===== config.mk =====
export PLATFORM = ihp-sg13g2
export DESIGN_NAME = gray_vector_sequencer
export DESIGN_NICKNAME = d
export VERILOG_FILES = /design/src/rtl/gray_vector_sequencer_pkg.sv /design/src/rtl/gray_vector_sequencer_dwell_timer.sv /design/src/rtl/gray_vector_sequencer.sv
export SDC_FILE = /design/constraint.sdc
export NUM_CORES = 1
export LEC_CHECK = 0
export ABC_AREA = 1
export BUFFER_PORTS_ARGS = -buffer_cell sg13g2_buf_2
export CORE_ASPECT_RATIO = 0.9
export CORE_MARGIN = 22
export CORE_UTILIZATION = 40
export CTS_BUF_LIST = sg13g2_buf_8
export CTS_CLUSTER_DIAMETER = 50
export CTS_CLUSTER_SIZE = 7
export DETAILED_ROUTE_END_ITERATION = 6
export GPL_TIMING_DRIVEN = 0
export PLACE_DENSITY = 0.68
export SLEW_MARGIN = 20
export SYNTH_ARGS = -nofsm -noshare
export SYNTH_HDL_FRONTEND = slang
export SYNTH_SLANG_ARGS = --single-unit

===== constraint.sdc =====
create_clock -name clk -period 1.6 [get_ports clk]
set_input_delay 0.08 -clock clk [delete_from_list [all_inputs] [get_ports clk]]
set_output_delay 0.08 -clock clk [all_outputs]
set_load 0.05 [all_outputs]

===== src/rtl/gray_vector_sequencer_pkg.sv =====
// Shared types and helpers for the Gray-order truth-table sequencer.
package gray_seq_pkg;

    localparam int unsigned N_VEC = 16;
    localparam int unsigned VEC_W = 4;
    localparam int unsigned CNT_W = 16;

    typedef enum logic [1:0] {
        IDLE,
        RUN,
        DONE
    } state_t;

    function automatic logic [VEC_W-1:0] bin2gray(input logic [VEC_W-1:0] b);
        return b ^ (b >> 1);
    endfunction

endpackage


===== src/rtl/gray_vector_sequencer_dwell_timer.sv =====
// Dwell counter: counts 0..DWELL-1 while enabled, flags the last cycle of each dwell.
module dwell_timer
    import gray_seq_pkg::*;
#(
    parameter int unsigned DWELL = 20
) (
    input  logic clk,
    input  logic rst,
    input  logic clear_i,
    input  logic en_i,
    output logic expire_c
);

    localparam logic [CNT_W-1:0] LAST = CNT_W'(DWELL - 1);

    logic [CNT_W-1:0] cnt_q;
    logic [CNT_W-1:0] cnt_d;

    assign expire_c = en_i && (cnt_q == LAST);

    always_comb begin
        cnt_d = cnt_q;
        if (clear_i) begin
            cnt_d = '0;
        end else if (en_i) begin
            cnt_d = expire_c ? '0 : CNT_W'(cnt_q + 1'b1);
        end
    end

    always_ff @(posedge clk or posedge rst) begin
        if (rst) begin
            cnt_q <= '0;
        end else begin
            cnt_q <= cnt_d;
        end
    end

endmodule


===== src/rtl/gray_vector_sequencer.sv =====
// Walks all 16 input vectors in Gray order, captures z into a truth table and
// compares it against EXPECT.
module gray_vector_sequencer
    import gray_seq_pkg::*;
#(
    parameter int unsigned       DWELL  = 20,
    parameter logic [N_VEC-1:0]  EXPECT = 16'h0000
) (
    input  logic             clk,
    input  logic             rst,
    input  logic             start,
    output logic             A,
    output logic             B,
    output logic             C,
    output logic             D,
    input  logic             z,
    output logic             busy,
    output logic             done,
    output logic             pass,
    output logic [N_VEC-1:0] truth,
    output logic [N_VEC-1:0] mismatch
);

    localparam logic [VEC_W-1:0] LAST_STEP = VEC_W'(N_VEC - 1);

    state_t             state_q, state_d;
    logic [VEC_W-1:0]   vec_q, vec_d;
    logic [VEC_W-1:0]   step_q, step_d;
    logic [N_VEC-1:0]   truth_q, truth_d;
    logic               busy_q, busy_d;
    logic               done_q, done_d;
    logic               pass_q, pass_d;
    logic               tmr_clear;
    logic               tmr_en;
    logic               expire;

    dwell_timer #(.DWELL(DWELL)) u_dwell_timer (
        .clk      (clk),
        .rst      (rst),
        .clear_i  (tmr_clear),
        .en_i     (tmr_en),
        .expire_c (expire)
    );

    // Next-state, vector stepping and truth capture
    always_comb begin
        state_d   = state_q;
        vec_d     = vec_q;
        step_d    = step_q;
        truth_d   = truth_q;
        busy_d    = busy_q;
        done_d    = done_q;
        pass_d    = pass_q;
        tmr_clear = 1'b0;
        tmr_en    = 1'b0;

        case (state_q)
            IDLE, DONE: begin
                if (start) begin
                    state_d   = RUN;
                    vec_d     = '0;
                    step_d    = '0;
                    truth_d   = '0;
                    busy_d    = 1'b1;
                    done_d    = 1'b0;
                    pass_d    = 1'b0;
                    tmr_clear = 1'b1;
                end
            end
            RUN: begin
                tmr_en = 1'b1;
                if (expire) begin
                    // Truth index is the vector value, not the step number
                    truth_d[vec_q] = z;
                    if (step_q != LAST_STEP) begin
                        step_d = VEC_W'(step_q + 1'b1);
                        vec_d  = bin2gray(VEC_W'(step_q + 1'b1));
                    end else begin
                        state_d = DONE;
                        vec_d   = '0;
                        busy_d  = 1'b0;
                        done_d  = 1'b1;
                        pass_d  = (truth_d == EXPECT);
                    end
                end
            end
            default: begin
                state_d = IDLE;
            end
        endcase
    end

    always_ff @(posedge clk or posedge rst) begin
        if (rst) begin
            state_q <= IDLE;
            vec_q   <= '0;
            step_q  <= '0;
            truth_q <= '0;
            busy_q  <= 1'b0;
            done_q  <= 1'b0;
            pass_q  <= 1'b0;
        end else begin
            state_q <= state_d;
            vec_q   <= vec_d;
            step_q  <= step_d;
            truth_q <= truth_d;
            busy_q  <= busy_d;
            done_q  <= done_d;
            pass_q  <= pass_d;
        end
    end

    assign {A, B, C, D} = vec_q;
    assign busy         = busy_q;
    assign done         = done_q;
    assign pass         = pass_q;
    assign truth        = truth_q;
    assign mismatch     = truth_q ^ EXPECT;

endmodule


* Yosys cells after proc, flatten, opt, wreduce, memory -nomap -nowiden
Index checks and enable logic that the tools add are counted.
Operators by class: bitwise logic cells 1, multiplexer cells 34, add/subtract/negate cells 2, eq/ne operators 8, reduce and logical (&&, ||, !) cells 11, magnitude comparators 2
Operators with widths (number):
- 16-bit two-way mux | 5
- 16-bit case mux with 2 select lines | 1
- 4-bit two-way mux | 5
- 16-bit by 1-bit adder with 16-bit output (second input constant) | 1
- 16-bit bitwise mux | 1
- 16-bit by 5-bit == test with 1-bit output (second input constant) | 1
- 16-bit zero test | 1
- 4-bit case mux with 2 select lines | 2
- 1-bit two-way mux | 12
- 4-bit AND reduction | 2
- 2-bit two-way mux | 3
- 2-bit inequality test (second input constant) | 3
- 1-bit case mux with 2 select lines | 3
- 3-bit AND reduction | 2
- 4-bit by 5-bit less-than comparator with 1-bit output (second input constant) | 1
- 4-bit by 1-bit adder with 4-bit output (second input constant) | 1
- 1-bit demux with 4-bit select | 1
- 4-bit by 1-bit >= comparator with 1-bit output (second input constant) | 1
- 4-bit inequality test (second input constant) | 1
- 2-bit case mux with 2 select lines | 1
- 2-bit nonzero test | 2
- 4-bit by 3-bit XOR with 4-bit output | 1
- 2-bit by 1-bit == test with 1-bit output (second input constant) | 1
- 2-bit == test (second input constant) | 1
- other kinds (4) | 5
Storage, ports and cells: register bits after elaboration 45, output and inout bits 39, logic and storage cells 66

* Longest topological paths before layout
Gate-level depths: netlist (run 1).
depth after elaboration 9, depth in mapped cells 10

* Modules after synthesis
A second synthesis (run 1) with hierarchy kept.
Unflattened totals: cells, all modules 344, area total of the unflattened synthesis 4630.3 um2
By module, submodules not included:
- gray_vector_sequencer | cells an instance 235, instances 1, area an instance 3046.4 um2
- dwell_timer | cells an instance 109, instances 1, area an instance 1584.0 um2

* Worst setup path before layout (run 1)
OpenSTA, ideal clock, no wires.
kind register -> register, start register vec_q[0], end register pass_q, in the netlist pass, setup time 0.118 ns, cell stages (with the launch flop) 11, slack 0.403 ns, required time 1.482 ns, path buffers 0, data arrival time 1.079 ns, cells stage by stage dfrbpq_1 -> inv_1 -> nor2_1 -> nand2_1 -> nand2_1 -> nand2_1 -> nor2_1 -> nand2_1 -> nor2_1 -> nand3_1 -> nand2_1
On the way: cells in the longest elaborated chain, start to end 9
RTL lines:
- start: declaration | line gray_vector_sequencer.sv:27 | logic [VEC_W-1:0] vec_q, vec_d;
- start signal: assignment | line gray_vector_sequencer.sv:104 | vec_q <= vec_d;
- 4-bit by 5-bit less-than comparator with 1-bit output (not written as such) or 4-bit by 1-bit >= comparator with 1-bit output (tied branches) | line gray_vector_sequencer.sv:74 | truth_d[vec_q] = z;
- 1-bit logical AND (not written as such) | line gray_vector_sequencer.sv:74
- 1-bit two-way mux (not written as such) | line gray_vector_sequencer.sv:74
- 1-bit demux with 4-bit select (*) | line gray_vector_sequencer.sv:74
- 16-bit bitwise mux (*) | line gray_vector_sequencer.sv:74
- 16-bit zero test (*) | line gray_vector_sequencer.sv:83 | pass_d = (truth_d == EXPECT);
- 1-bit two-way mux (*) | line gray_vector_sequencer.sv:75 | if (step_q != LAST_STEP) begin
- 1-bit two-way mux (*) | line gray_vector_sequencer.sv:72 | if (expire) begin
- 1-bit case mux with 2 select lines (*) | line gray_vector_sequencer.sv:57 | case (state_q)
- end signal: assignment | line gray_vector_sequencer.sv:109 | pass_q <= pass_d;
- end: declaration | line gray_vector_sequencer.sv:32 | logic pass_q, pass_d;
Mark *: on every way between the ends. The rest lies on a longest branch, timed or not. The select of a mux whose other input is x is not followed. A chain may end at the register's enable or synchronous reset.

* Final worst setup path (run 1)
start register u_dwell_timer.cnt_q[0], end register truth_q[7], in the netlist mismatch[7]
On the way: cells in the longest elaborated chain, start to end 4
RTL lines:
- start: declaration | line gray_vector_sequencer_dwell_timer.sv:16 | logic [CNT_W-1:0] cnt_q;
- start signal: assignment | line gray_vector_sequencer_dwell_timer.sv:34 | cnt_q <= cnt_d;
- 16-bit by 5-bit == test with 1-bit output | line gray_vector_sequencer_dwell_timer.sv:19 | assign expire_c = en_i && (cnt_q == LAST);
- 1-bit logical AND | line gray_vector_sequencer_dwell_timer.sv:19
- 2-bit by 1-bit inequality test with 1-bit output (no source line)
- 3-bit AND reduction (no source line)
- end signal: assignment | line gray_vector_sequencer.sv:106 | truth_q <= truth_d;
- end: declaration | line gray_vector_sequencer.sv:29 | logic [N_VEC-1:0] truth_q, truth_d;
No other way between the ends.

==> key figures, run 1 <==
Critical path
  • Crit path max fanout: 8
  • Element type at the critical path end: flip-flop
  • Endpoint arrival time on the critical path: 1410 ps
  • Critical path, cell by cell: nand2_1, nor3_1, nand3_1, nand2_2, buf_2, buf_1, nand4_1, o21ai_1
  • Setup Crit Path Kind: reg -> reg
  • Critical Path Source Type: flip-flop
  • Buffer and inverter count on the worst path: 2
  • CP max stage cell: sg13g2_dfrbpq_1
  • Crit path largest cell delay: about 220 ps
  • Data required time at the worst endpoint: about 1600 ps
  • Cell family contributing the most delay on the critical path: simple AND/OR/NAND/NOR gates

Layout
  • Area used by multi-input combinational logic: 2005 µm²
  • FF+latch area: 2205 µm²
  • Total Nets Final: roughly 430
  • Ant. Diodes: 0
  • Area growth from synthesis to layout: 15.34%
  • Layout cell share with drive strength beyond 1: 15.17%
  • Final-layout fill cell count: 677

Floorplan
  • Tap cell instance count: 0
  • Placeable core region: around 11000 µm²
  • Width of the die: 157.9 µm
  • Top-Level Pins: between 40 and 50
  • Site row count: 26
  • Initial cell density of the core: 41.79%
  • Die Area: 23140 µm²
  • Vertical die dimension: 146.5 µm

Routing
  • Average detailed-routed wire length per instance: between 20 and 25 µm
  • Initial DRC Count: 127
  • Number of vias per cell: 5.642
  • Via total after detailed routing: approximately 2400
  • Count of unresolved DRC violations after routing: 0
  • Overall routed net length: 9023 µm
  • Post-route ant nets: 0
  • Count of TritonRoute iterations in the first routing pass: 4

Clocking
  • Clock Latency Late Sink: 170 ps
  • Maximum root-to-sink buffer count: 2
  • Number of hold-repair buffers added at the cts stage: 0
  • Post-CTS Setup Inserts: 0
  • Post-CTS sizing: 0
  • Clock tree from TritonCTS: done
  • Maximum level of the CTS H-tree: 3
  • CTS Sinks: 45
  • CTS Root Buffer Type: sg13g2_buf_8
  • Worst-path clk slew: 30 ps
  • Number of buffers created by CTS: 9

Global routing
  • Global Route Metal2 Usage: 13.45%
  • Combined global-route utilization of all metal layers: 5.582%
  • Via count of the first global-routing pass: 2433
  • GR Metal4 Demand/Resource: 0%
  • Grt Metal3 use: 9.291%
  • Global route overflow: 0
  • Wire length of the first global-routing pass: around 15000 µm
  • Largest net degree at the start of global routing: 9
  • Layer with the highest usage after global routing: Metal2
  • Initial antenna violation count: 0

Outcome
  • Outcome: finished, final reports clean

Placed design
  • Final GP Congestion: around 0.51
  • Port-buffer cells: between 40 and 50
  • Final HPWL from detailed placement: 7234 µm

Synth
  • Synthesized netlist cell count: between 300 and 400
  • Net count of the mapped netlist: ~360
  • Avg Synthesized Cell Area: between 10 and 15 µm²
  • Synth warn: 1
  • Area leader, netlist: sg13g2_dfrbpq_1
  • Leading post-synthesis cells by cell area: sg13g2_dfrbpq_1, sg13g2_nand2_1, sg13g2_nand3_1
  • Post-synthesis instance area: 4672 µm²
  • Post-synthesis cell type count: 25
  • Proportion of synthesized chip area in sequential cells: 47.19%
  • FF+latch count, synth: 45
  • Share of Yosys cell area claimed by the top area cell type: 47.19%

STA
  • F_max: approximately 730 MHz
  • Final setup vio count: 0
  • Fin Clk Skew: 2.779 ps
  • Final number of max-transition violations: 0
  • WHS: 225.3 ps
  • Setup repair after global routing missed its margin: no
  • Pins over their fanout limit: 0
  • Number of hold violations in the final report: 0
  • Final critical path time including I/O delays and setup: 1372 ps
  • Rel. slew slack: 87.05%
  • Slew at the pin with the worst max-slew slack: 324.7 ps
  • Final worst-path cycle share: 85.73%
  • Summed negative setup slack over all endpoints: 0 ps

Power
  • Maximum vdd drop: around 3.2 mV
  • Leakage Power: 386.4 nW
  • Power Density: between 400 and 500 nW/µm²

Worst hold path
  • Hold WC Path Type: in -> reg

Flow run
  • Number of maximum-capacitance constraint violations: 0
final timing paths:
check                                                   startpoint                                   to  slack [ps]  depth (start not counted)
worst max-delay path            u_dwell_timer.cnt_q[0]$_DFFE_PP0P_              mismatch[7]$_DFFE_PP0P_         230                          8
worst min-delay path                                         start                     done$_DFFE_PP0P_         230                          4
worst max register to register  u_dwell_timer.cnt_q[0]$_DFFE_PP0P_              mismatch[7]$_DFFE_PP0P_         230                          8
worst min register to register              state_q[1]$_DFFE_PP0P_               state_q[1]$_DFFE_PP0P_         290                          2
max in group asynchronous                                      rst  u_dwell_timer.cnt_q[15]$_DFFE_PP0P_         720                          5
min in group asynchronous                                      rst                 vec_q[3]$_DFFE_PP0P_         290                          3
state kept, by name, summed over array words and instances, names as in the netlist:
register and count:
vec_q 4, u_dwell_timer.cnt_q 16, busy 1, done 1
step_q 4, mismatch 16, state_q 2, pass 1
worst reg2reg max path, delay by kind of cell (launching register included):
family,cells,stage delay [ps]
AOI/OAI and AO/OA,1,60
buffers and inverters,2,290
DFF,1,220
and+or+nand+nor,5,680
stage by stage:
stage	std cells	instance area, µm²	utilization, %	setup WS, ps	power, mW
after global routing	422	5389	48.20	61.99	2.369
after floorplan	353	4672	-	403.1	1.588
after CTS	422	5389	48.20	212.9	2.321
after global placement	394	5044	45.12	119.5	1.605
after detailed placement	410	5160	46.15	213.3	1.611
final	422	5389	48.20	228.2	2.304
cell families (layout without fill, tap and decap cells):
logic type | after synthesis | count (layout) | synth area share, %
xor gates and xnor gates | 1 | 1 | 0.3107
DFF | 45 | 45 | 47.19
AOI/OAI and AO/OA | 49 | 49 | 9.978
and+or+nand+nor | 185 | 185 | 32.62
buffers and inverters | 73 | 142 | 9.903
placed cells by master (no fill, tap or decap), drive strengths merged, types with 2 or more instances in the layout:
cell,instances
buf,90
nand2,82
inv,52
dfrbpq,45
nor2,41
nand3,32
o21ai,24
a21oi,18
nor3,12
nand4,8
nor2b,6
a22oi,4
nand2b,2
a221oi,2
power by group:
| group | switching (mW) | internal (mW) | total (mW) |
|---|---|---|---|
| registers | 0.0117 | 1.52 | 1.53 |
| logic | 0.0465 | 0.0222 | 0.0688 |
| clock network | 0.288 | 0.419 | 0.707 |
| total | 0.346 | 1.96 | 2.30 |
metal layers:
metal	routed length, µm	vias to the layer above
Metal1	-	1295
Metal2	4736	1066
Metal3	4178	20
Metal4	108	0
Metal5	0	-
synthesized netlist by cell type:
master / n
sg13g2_nor2_2: 3
sg13g2_nand3b_1: 1
sg13g2_nor3_2: 3
sg13g2_nand2b_1: 2
sg13g2_inv_1: 48
sg13g2_buf_1: 21
sg13g2_dfrbpq_1: 45
sg13g2_o21ai_1: 24
sg13g2_a221oi_1: 2
sg13g2_nand2_1: 79
sg13g2_buf_8: 1
sg13g2_a21oi_1: 18
sg13g2_nor2b_1: 5
sg13g2_nor3_1: 9
sg13g2_and3_1: 1
sg13g2_nand2_2: 3
sg13g2_a22oi_1: 4
sg13g2_xnor2_1: 1
sg13g2_nor2_1: 38
sg13g2_a21o_1: 1
sg13g2_inv_2: 1
sg13g2_buf_2: 2
sg13g2_nand3_1: 32
sg13g2_nor2b_2: 1
sg13g2_nand4_1: 8
area by class of cell:
type / instances / share of cell area [%]
flip-flops and latches: 45 / 40.91
plain buffers: 24 / 3.603
repair buffers: 57 / 9.057
clock buffers: 9 / 3.939
multi-input cells: 235 / 37.21
inverters: 49 / 4.983
clock inverters: 3 / 0.3030
Note: power is estimated with default switching activity, not from simulation.
==> inputs of run 2 (changes only) <==
--- a/config.mk
+++ b/config.mk
@@ -15,7 +15,6 @@
 export CTS_CLUSTER_SIZE = 7
 export DETAILED_ROUTE_END_ITERATION = 6
 export GPL_TIMING_DRIVEN = 0
-export PLACE_DENSITY = 0.68
 export SLEW_MARGIN = 20
 export SYNTH_ARGS = -nofsm -noshare
 export SYNTH_HDL_FRONTEND = slang
==> run 2 against run 1 <==
Compared with the run above:
- setup slack better by 20 ps
- register-to-register slack better by 20 ps
- critical path depth unchanged
- first-iteration DRC count down 14%
- largest power group unchanged
==> key figures, run 2 (same netlist as run 1, synthesis figures left out) <==
Outcome
  • Outcome: finished, final reports clean (unchanged)

Routing
  • Via total after detailed routing: 2372 (was 2381)
  • Initial DRC Count: 109 (was 127)
  • Metal4 wire len: 161 µm (was 108 µm)
  • Average detailed-routed wire length per instance: 21.05 µm (was 21.38 µm)
  • Overall routed net length: 8881 µm (was 9023 µm)
  • Metal3 WL: 4344 µm (was 4178 µm)
  • Count of TritonRoute iterations in the first routing pass: 4 (unchanged)
  • Count of unresolved DRC violations after routing: 0 (unchanged)
  • Post-route ant nets: 0 (unchanged)
  • Metal2 wire length: 4374 µm (was 4736 µm)
  • Number of vias per cell: 5.621 (was 5.642)

Placed design
  • Dpl cells: 410 (unchanged)
  • Final GP Congestion: 0.5139 (was 0.5093)
  • Cell area after placement: 5160 µm² (unchanged)
  • Port-buffer cells: 41 (unchanged)
  • Pre-CTS setup slack: 238.5 ps (was 213.3 ps)
  • Final HPWL from detailed placement: 7096 µm (was 7234 µm)

Worst hold path
  • Hold path startpoint: start (unchanged)
  • Hold WC Path Type: in -> reg (unchanged)
  • WHS Path Cells: 4 (unchanged)
  • Hold path endpoint: done$_DFFE_PP0P_ (unchanged)

STA
  • Final critical path time including I/O delays and setup: 1351 ps (was 1372 ps)
  • Pins over their fanout limit: 0 (unchanged)
  • Setup repair after global routing missed its margin: no (unchanged)
  • F_max: 740.0 MHz (was 729.0 MHz)
  • Final number of max-transition violations: 0 (unchanged)
  • Number of hold violations in the final report: 0 (unchanged)
  • Summed negative setup slack over all endpoints: 0 ps (unchanged)
  • Crit path setup slack, layout: 248.6 ps (was 228.2 ps)
  • Slew at the pin with the worst max-slew slack: 335.1 ps (was 324.7 ps)
  • Fin Clk Skew: 2.202 ps (was 2.779 ps)
  • Final worst-path cycle share: 84.46% (was 85.73%)
  • WHS: 210.5 ps (was 225.3 ps)
  • Rel. slew slack: 86.64% (was 87.05%)
  • Final setup vio count: 0 (unchanged)

Floorplan
  • Initial cell density of the core: 41.79% (unchanged)
  • Placeable core region: 11180 µm² (unchanged)
  • Die Area: 23140 µm² (unchanged)
  • Width of the die: 157.9 µm (unchanged)
  • Top-Level Pins: 43 (unchanged)
  • Vertical die dimension: 146.5 µm (unchanged)
  • Tap cell instance count: 0 (unchanged)
  • Site row count: 26 (unchanged)

Layout
  • Ant. Diodes: 0 (unchanged)
  • Total Nets Final: 425 (unchanged)
  • Final design instance area without fill: 5389 µm² (unchanged)
  • Number of standard cells in the layout, taps in and fillers out: 422 (unchanged)
  • Commonest non-fill, non-tap cell in the layout: sg13g2_nand2_1 (unchanged)
  • Area growth from synthesis to layout: 15.34% (unchanged)
  • Layout cell share with drive strength beyond 1: 15.17% (unchanged)
  • Commonest cells after routing, fill and taps aside: sg13g2_nand2_1, sg13g2_inv_1, sg13g2_dfrbpq_1, sg13g2_buf_2, sg13g2_nor2_1 (unchanged)
  • Fin util: 48.20% (unchanged)

Clocking
  • Post-CTS sizing: 0 (unchanged)
  • CTS Root Buffer Type: sg13g2_buf_8 (unchanged)
  • Clock tree from TritonCTS: done (unchanged)
  • Clock Latency Late Sink: 170 ps (about the same)
  • Worst-path clk slew: 30 ps (about the same)
  • Post-CTS Setup Inserts: 0 (unchanged)
  • Maximum root-to-sink buffer count: 2 (unchanged)
  • Maximum level of the CTS H-tree: 3 (unchanged)
  • Number of hold-repair buffers added at the cts stage: 0 (unchanged)
  • Number of buffers created by CTS: 9 (unchanged)
  • CTS Sinks: 45 (unchanged)

Critical path
  • Endpoint arrival time on the critical path: 1400 ps (was 1410 ps)
  • Element type at the critical path end: flip-flop (unchanged)
  • Data required time at the worst endpoint: 1650 ps (was 1640 ps)
  • Setup Crit Path Kind: reg -> reg (unchanged)
  • Reg2Reg Launch Point: state_q[0]$_DFFE_PP0P_ (was u_dwell_timer.cnt_q[0]$_DFFE_PP0P_)
  • Slack of the worst reg-to-reg path: 250 ps (was 230 ps)
  • Crit path max fanout: 8 (unchanged)
  • Critical Path Source Type: flip-flop (unchanged)
  • Terminus of the critical flop-to-flop path: mismatch[8]$_DFFE_PP0P_ (was mismatch[7]$_DFFE_PP0P_)
  • Logic depth of the worst register-to-register path: 8 (unchanged)

Flow run
  • Number of maximum-capacitance constraint violations: 0 (unchanged)

Power
  • Leakage Power: 383.2 nW (was 386.4 nW)
  • Power Density: 427.8 nW/µm² (was 427.6 nW/µm²)
  • Maximum vdd drop: 9.395 mV (was 3.228 mV)
  • Total design power: 2.305 mW (was 2.304 mW)

Global routing
  • Global route overflow: 0 (unchanged)
  • Initial antenna violation count: 0 (unchanged)
  • Via count of the first global-routing pass: 2414 (was 2433)
  • Combined global-route utilization of all metal layers: 5.456% (was 5.582%)
  • Wire length of the first global-routing pass: 14280 µm (was 14870 µm)
  • Largest net degree at the start of global routing: 9 (unchanged)
-- run 2: how the worst max path moves through the flow --
stage / start / end / slack (ps) / cells past startpoint
5_1_grt: state_q[0]$_DFFE_PP0P_ / mismatch[6]$_DFFE_PP0P_ / 110 / 7
3_5_place_dp: state_q[0]$_DFFE_PP0P_ / mismatch[8]$_DFFE_PP0P_ / 240 / 8
3_3_place_gp: rst / mismatch[5]$_DFFE_PP0P_ / 130 / 2
4_1_cts: state_q[0]$_DFFE_PP0P_ / mismatch[8]$_DFFE_PP0P_ / 230 / 8
2_1_floorplan: vec_q[0]$_DFFE_PP0P_ / pass$_DFFE_PP0P_ / 400 / 10
6_report: state_q[0]$_DFFE_PP0P_ / mismatch[8]$_DFFE_PP0P_ / 250 / 8
-- run 2: area by class of cell --
class | instances | area, µm²
plain buffers | 24 | 194.1
clock buffers | 9 | 212.3
clock inverters | 3 | 16.33
fillers | 697 | 5792
inverters | 49 | 268.5
multi-input cells | 235 | 2005
flip-flops and latches | 45 | 2205
repair buffers | 57 | 488.1
-- run 2: per-layer routing --
metal,share of wire [%],vias up,track usage (%)
Metal3,49,32,9.910
Metal1,-,1303,-
Metal4,1.8,0,0
Metal5,0,-,0
Metal2,49,1037,12.09
-- run 2: power breakdown --
group	internal, mW	switching (mW)	total (mW)
Sequential	1.52	0.0107	1.53
Combinational	0.0223	0.0447	0.0670
Clock	0.419	0.292	0.711
Total	1.96	0.347	2.31
-- run 2: critical path: stages (launching register included) --
cell and delay (ps):
sg13g2_dfrbpq_1 200, sg13g2_nor2_2 160, sg13g2_inv_1 100, sg13g2_buf_1 170, sg13g2_nand2_2 120, sg13g2_buf_2 110
sg13g2_buf_1 160, sg13g2_nand4_1 140, sg13g2_o21ai_1 60
==> inputs of run 3 (changes only) <==
--- a/config.mk
+++ b/config.mk
@@ -5,7 +5,7 @@
 export SDC_FILE = /design/constraint.sdc
 export NUM_CORES = 1
 export LEC_CHECK = 0
-export ABC_AREA = 1
+export ABC_AREA = 0
 export BUFFER_PORTS_ARGS = -buffer_cell sg13g2_buf_2
 export CORE_ASPECT_RATIO = 0.9
 export CORE_MARGIN = 22
==> constraint.sdc (replaced) <==
create_clock -name clk -period 1.2 [get_ports clk]
set_input_delay 0.06 -clock clk [delete_from_list [all_inputs] [get_ports clk]]
set_output_delay 0.06 -clock clk [all_outputs]
set_load 0.05 [all_outputs]
==> run 3 against run 2 <==
Compared with the run above:
- power is 140% higher
- sequential power is 75% higher
- global-route usage is 0.74 points higher
- largest cell class is now multi-input gates
- the flow now finishes with violations (negative setup slack)
- sequential share of layout area is 4.3 points lower
- worst hold slack worse by 150 ps
- die area is 2.5% higher
- highest routed layer unchanged
- critical endpoint is now mismatch[14]$_DFFE_PP0P_
- count of clock-buffer cells in the layout stayed put
- cell count is 1.4% higher
- clock skew is 5.3 ps higher
- synthesized area is 3.5% higher
- cell area is 13% higher
- non-clock buffer count is 47 higher
==> key figures, run 3 <==
Critical path
  • Critical Path Source Type: flip-flop (unchanged)
  • Endpoint arrival time on the critical path: 1280 ps (was 1400 ps)
  • Element type at the critical path end: flip-flop (unchanged)
  • Setup Crit Path Kind: reg -> reg (unchanged)
  • Data required time at the worst endpoint: 1240 ps (was 1650 ps)
  • Crit path max fanout: 5 (was 8)

STA
  • Number of hold violations in the final report: 0 (unchanged)
  • Rel. slew slack: 89.68% (was 86.64%)
  • Final worst-path cycle share: 102.9% (was 84.46%)
  • Slew at the pin with the worst max-slew slack: 258.8 ps (was 335.1 ps)
  • F_max: 809.5 MHz (was 740.0 MHz)
  • Final number of max-transition violations: 0 (unchanged)
  • Summed negative setup slack over all endpoints: -210.8 ps (was 0 ps)
  • Final critical path time including I/O delays and setup: 1235 ps (was 1351 ps)
  • Crit path setup slack, layout: -35.36 ps (was 248.6 ps)
  • Final setup vio count: 10 (was 0)
  • Fin Clk Skew: 7.486 ps (was 2.202 ps)
  • Setup repair after global routing missed its margin: yes (was no)
  • WHS: 64.01 ps (was 210.5 ps)
  • Pins over their fanout limit: 0 (unchanged)

Global routing
  • Global route overflow: 0 (unchanged)
  • Global Route Metal2 Usage: 15.87% (was 12.09%)
  • Combined global-route utilization of all metal layers: 6.192% (was 5.456%)
  • Grt Metal3 use: 9.704% (was 9.910%)
  • Largest net degree at the start of global routing: 9 (unchanged)
  • GR Metal4 Demand/Resource: 0% (unchanged)
  • Wire length of the first global-routing pass: 16740 µm (was 14280 µm)
  • Initial antenna violation count: 0 (unchanged)
  • Layer with the highest usage after global routing: Metal2 (unchanged)
  • Via count of the first global-routing pass: 2621 (was 2414)

Routing
  • Via total after detailed routing: 2686 (was 2372)
  • Count of TritonRoute iterations in the first routing pass: 4 (unchanged)
  • Metal2 wire length: 5550 µm (was 4374 µm)
  • Post-route ant nets: 0 (unchanged)
  • Number of vias per cell: 6.276 (was 5.621)
  • Overall routed net length: 10800 µm (was 8881 µm)
  • Initial DRC Count: 131 (was 109)
  • Metal4 wire len: 582 µm (was 161 µm)
  • Metal3 WL: 4671 µm (was 4344 µm)
  • Count of unresolved DRC violations after routing: 0 (unchanged)
  • Average detailed-routed wire length per instance: 25.24 µm (was 21.05 µm)

Floorplan
  • Vertical die dimension: 148.3 µm (was 146.5 µm)
  • Initial cell density of the core: 40.97% (was 41.79%)
  • Width of the die: 159.9 µm (was 157.9 µm)
  • Tap cell instance count: 0 (unchanged)
  • Site row count: 27 (was 26)
  • Top-Level Pins: 43 (unchanged)
  • Placeable core region: 11810 µm² (was 11180 µm²)
  • Die Area: 23720 µm² (was 23140 µm²)

Power
  • Maximum vdd drop: 16.26 mV (was 9.395 mV)
  • Power Density: 917.1 nW/µm² (was 427.8 nW/µm²)
  • Leakage Power: 395.4 nW (was 383.2 nW)
  • Total design power: 5.590 mW (was 2.305 mW)

Synth
  • Most used standard cells in the synthesized netlist: sg13g2_o21ai_1, sg13g2_dfrbpq_1, sg13g2_a21oi_1 (was sg13g2_nand2_1, sg13g2_inv_1, sg13g2_dfrbpq_1)
  • Commonest register cell after synthesis: sg13g2_dfrbpq_1 (unchanged)
  • Area leader, netlist: sg13g2_dfrbpq_1 (unchanged)
  • Share of Yosys cell area claimed by the top area cell type: 45.57% (was 47.19%)
  • Leading post-synthesis cells by cell area: sg13g2_dfrbpq_1, sg13g2_o21ai_1, sg13g2_a21oi_1 (was sg13g2_dfrbpq_1, sg13g2_nand2_1, sg13g2_nand3_1)
  • FF+latch count, synth: 45 (unchanged)
  • Avg Synthesized Cell Area: 15.31 µm² (was 13.24 µm²)
  • Synthesized netlist cell count: 316 (was 353)
  • Most common cell in the synthesized netlist: sg13g2_o21ai_1 (was sg13g2_nand2_1)
  • Post-synthesis instance area: 4837 µm² (was 4672 µm²)
  • Synth warn: 1 (unchanged)
  • Net count of the mapped netlist: 320 (was 357)
  • Proportion of synthesized chip area in sequential cells: 45.57% (was 47.19%)
  • Post-synthesis cell type count: 33 (was 25)

Placed design
  • Cell area after placement: 5392 µm² (was 5160 µm²)
  • Port-buffer cells: 42 (was 41)
  • Final HPWL from detailed placement: 7984 µm (was 7096 µm)
  • Dpl cells: 380 (was 410)
  • Final GP Congestion: 0.5283 (was 0.5139)

Clocking
  • Worst-path clk slew: 30 ps (about the same)
  • Maximum level of the CTS H-tree: 3 (unchanged)
  • Maximum root-to-sink buffer count: 2 (unchanged)
  • Clock tree from TritonCTS: done (unchanged)
  • Clock Latency Late Sink: 180 ps (was 170 ps)
  • CTS Root Buffer Type: sg13g2_buf_8 (unchanged)
  • Number of buffers created by CTS: 9 (unchanged)
  • CTS Sinks: 45 (unchanged)

Layout
  • Number of standard cells in the layout, taps in and fillers out: 428 (was 422)
  • Total Nets Final: 427 (was 425)
  • Final-layout fill cell count: 679 (was 697)
  • Layout cell share with drive strength beyond 1: 24.53% (was 15.17%)
  • Final design instance area without fill: 6095 µm² (was 5389 µm²)
  • Commonest cells after routing, fill and taps aside: sg13g2_buf_1, sg13g2_buf_2, sg13g2_o21ai_1, sg13g2_dfrbpq_1, sg13g2_a21oi_1 (was sg13g2_nand2_1, sg13g2_inv_1, sg13g2_dfrbpq_1, sg13g2_buf_2, sg13g2_nor2_1)
  • Commonest non-fill, non-tap cell in the layout: sg13g2_buf_1 (was sg13g2_nand2_1)
  • Ant. Diodes: 0 (unchanged)
  • Area growth from synthesis to layout: 25.99% (was 15.34%)

Outcome
  • Violated checks: negative setup slack
  • Outcome: finished with violations (was finished, final reports clean)

Flow run
  • Number of maximum-capacitance constraint violations: 0 (unchanged)

Worst hold path
  • Hold WC Path Type: in -> reg (unchanged)
-- run 3: changes by cell type in the layout (fill, tap and decap cells not counted), moves of 9 or more --
cell,before,now
sg13g2_dfrbpq_2,0,15
sg13g2_a21oi_1,18,27
sg13g2_buf_1,37,67
sg13g2_o21ai_1,24,48
sg13g2_nand3_1,32,7
sg13g2_dfrbpq_1,45,30
sg13g2_nand2_1,79,18
sg13g2_nor2_1,38,25
sg13g2_mux2_1,0,11
sg13g2_inv_1,51,18
-- run 3: final timing paths --
path / from / end / slack (ps) / depth (start not counted)
max: u_dwell_timer.cnt_q[10]$_DFFE_PP0P_ / mismatch[14]$_DFFE_PP0P_ / -40 / 6
min: start / state_q[1]$_DFFE_PP0P_ / 60 / 2
max reg2reg: u_dwell_timer.cnt_q[10]$_DFFE_PP0P_ / mismatch[14]$_DFFE_PP0P_ / -40 / 6
min reg2reg: done$_DFFE_PP0P_ / done$_DFFE_PP0P_ / 290 / 2
max in group asynchronous: rst / mismatch[2]$_DFFE_PP0P_ / 580 / 4
min in group asynchronous: rst / mismatch[7]$_DFFE_PP0P_ / 290 / 3
-- run 3: cell families after synthesis --
group / Yosys count / synth area share [%]
mux: 11 / 4.126
compound gates: 87 / 17.03
xor+xnor: 9 / 2.701
flops: 45 / 45.57
buf+inv: 44 / 6.864
simple gates: 120 / 23.71
-- run 3: metrics by stage --
stage                     utilization (%)  worst slack, ps
after floorplan                         -            6.846
after global placement              44.32           -261.6
after detailed placement            45.67           -289.9
after CTS                           50.45           -18.52
after global routing                51.62           -114.5
final                               51.62           -35.36
-- run 3: layout make-up --
cell class | count | area (µm²) | area share (%)
Clock inverter | 7 | 38.10 | 0.6252
Buffer | 27 | 244.9 | 4.019
Sequential cell | 45 | 2232 | 36.62
Timing Repair Buffer | 101 | 943.5 | 15.48
Clock buffer | 9 | 212.3 | 3.483
Inverter | 12 | 67.13 | 1.102
Multi-Input combinational cell | 227 | 2357 | 38.67
-- run 3: power by group --
part           total, mW  internal [mW]  switching, mW
clock              0.969          0.569          0.400
sequential          2.67           2.44          0.231
combinational       1.95          0.864           1.09
total               5.59           3.87           1.72
-- run 3: metal layers --
metal	share of wire [%]	up-vias
Metal5	0	-
Metal4	5.4	0
Metal3	43	101
Metal2	51	1230
Metal1	-	1355
-- run 3: worst max-delay path: stages, from the launching register on --
cell and delay [ps]:
sg13g2_dfrbpq_2 190, sg13g2_nor4_2 160, sg13g2_and4_2 230, sg13g2_a21o_2 150, sg13g2_nand4_1 150, sg13g2_buf_1 120
sg13g2_o21ai_1 100
-- run 3: what timing repair did --
action                                  in CTS  in global routing
hold buffers                                 0                  0
pin swaps                                   15                 13
setup buffers                               23                 15
endpoints found under the setup margin      24                 34
resized for setup                           39                 13
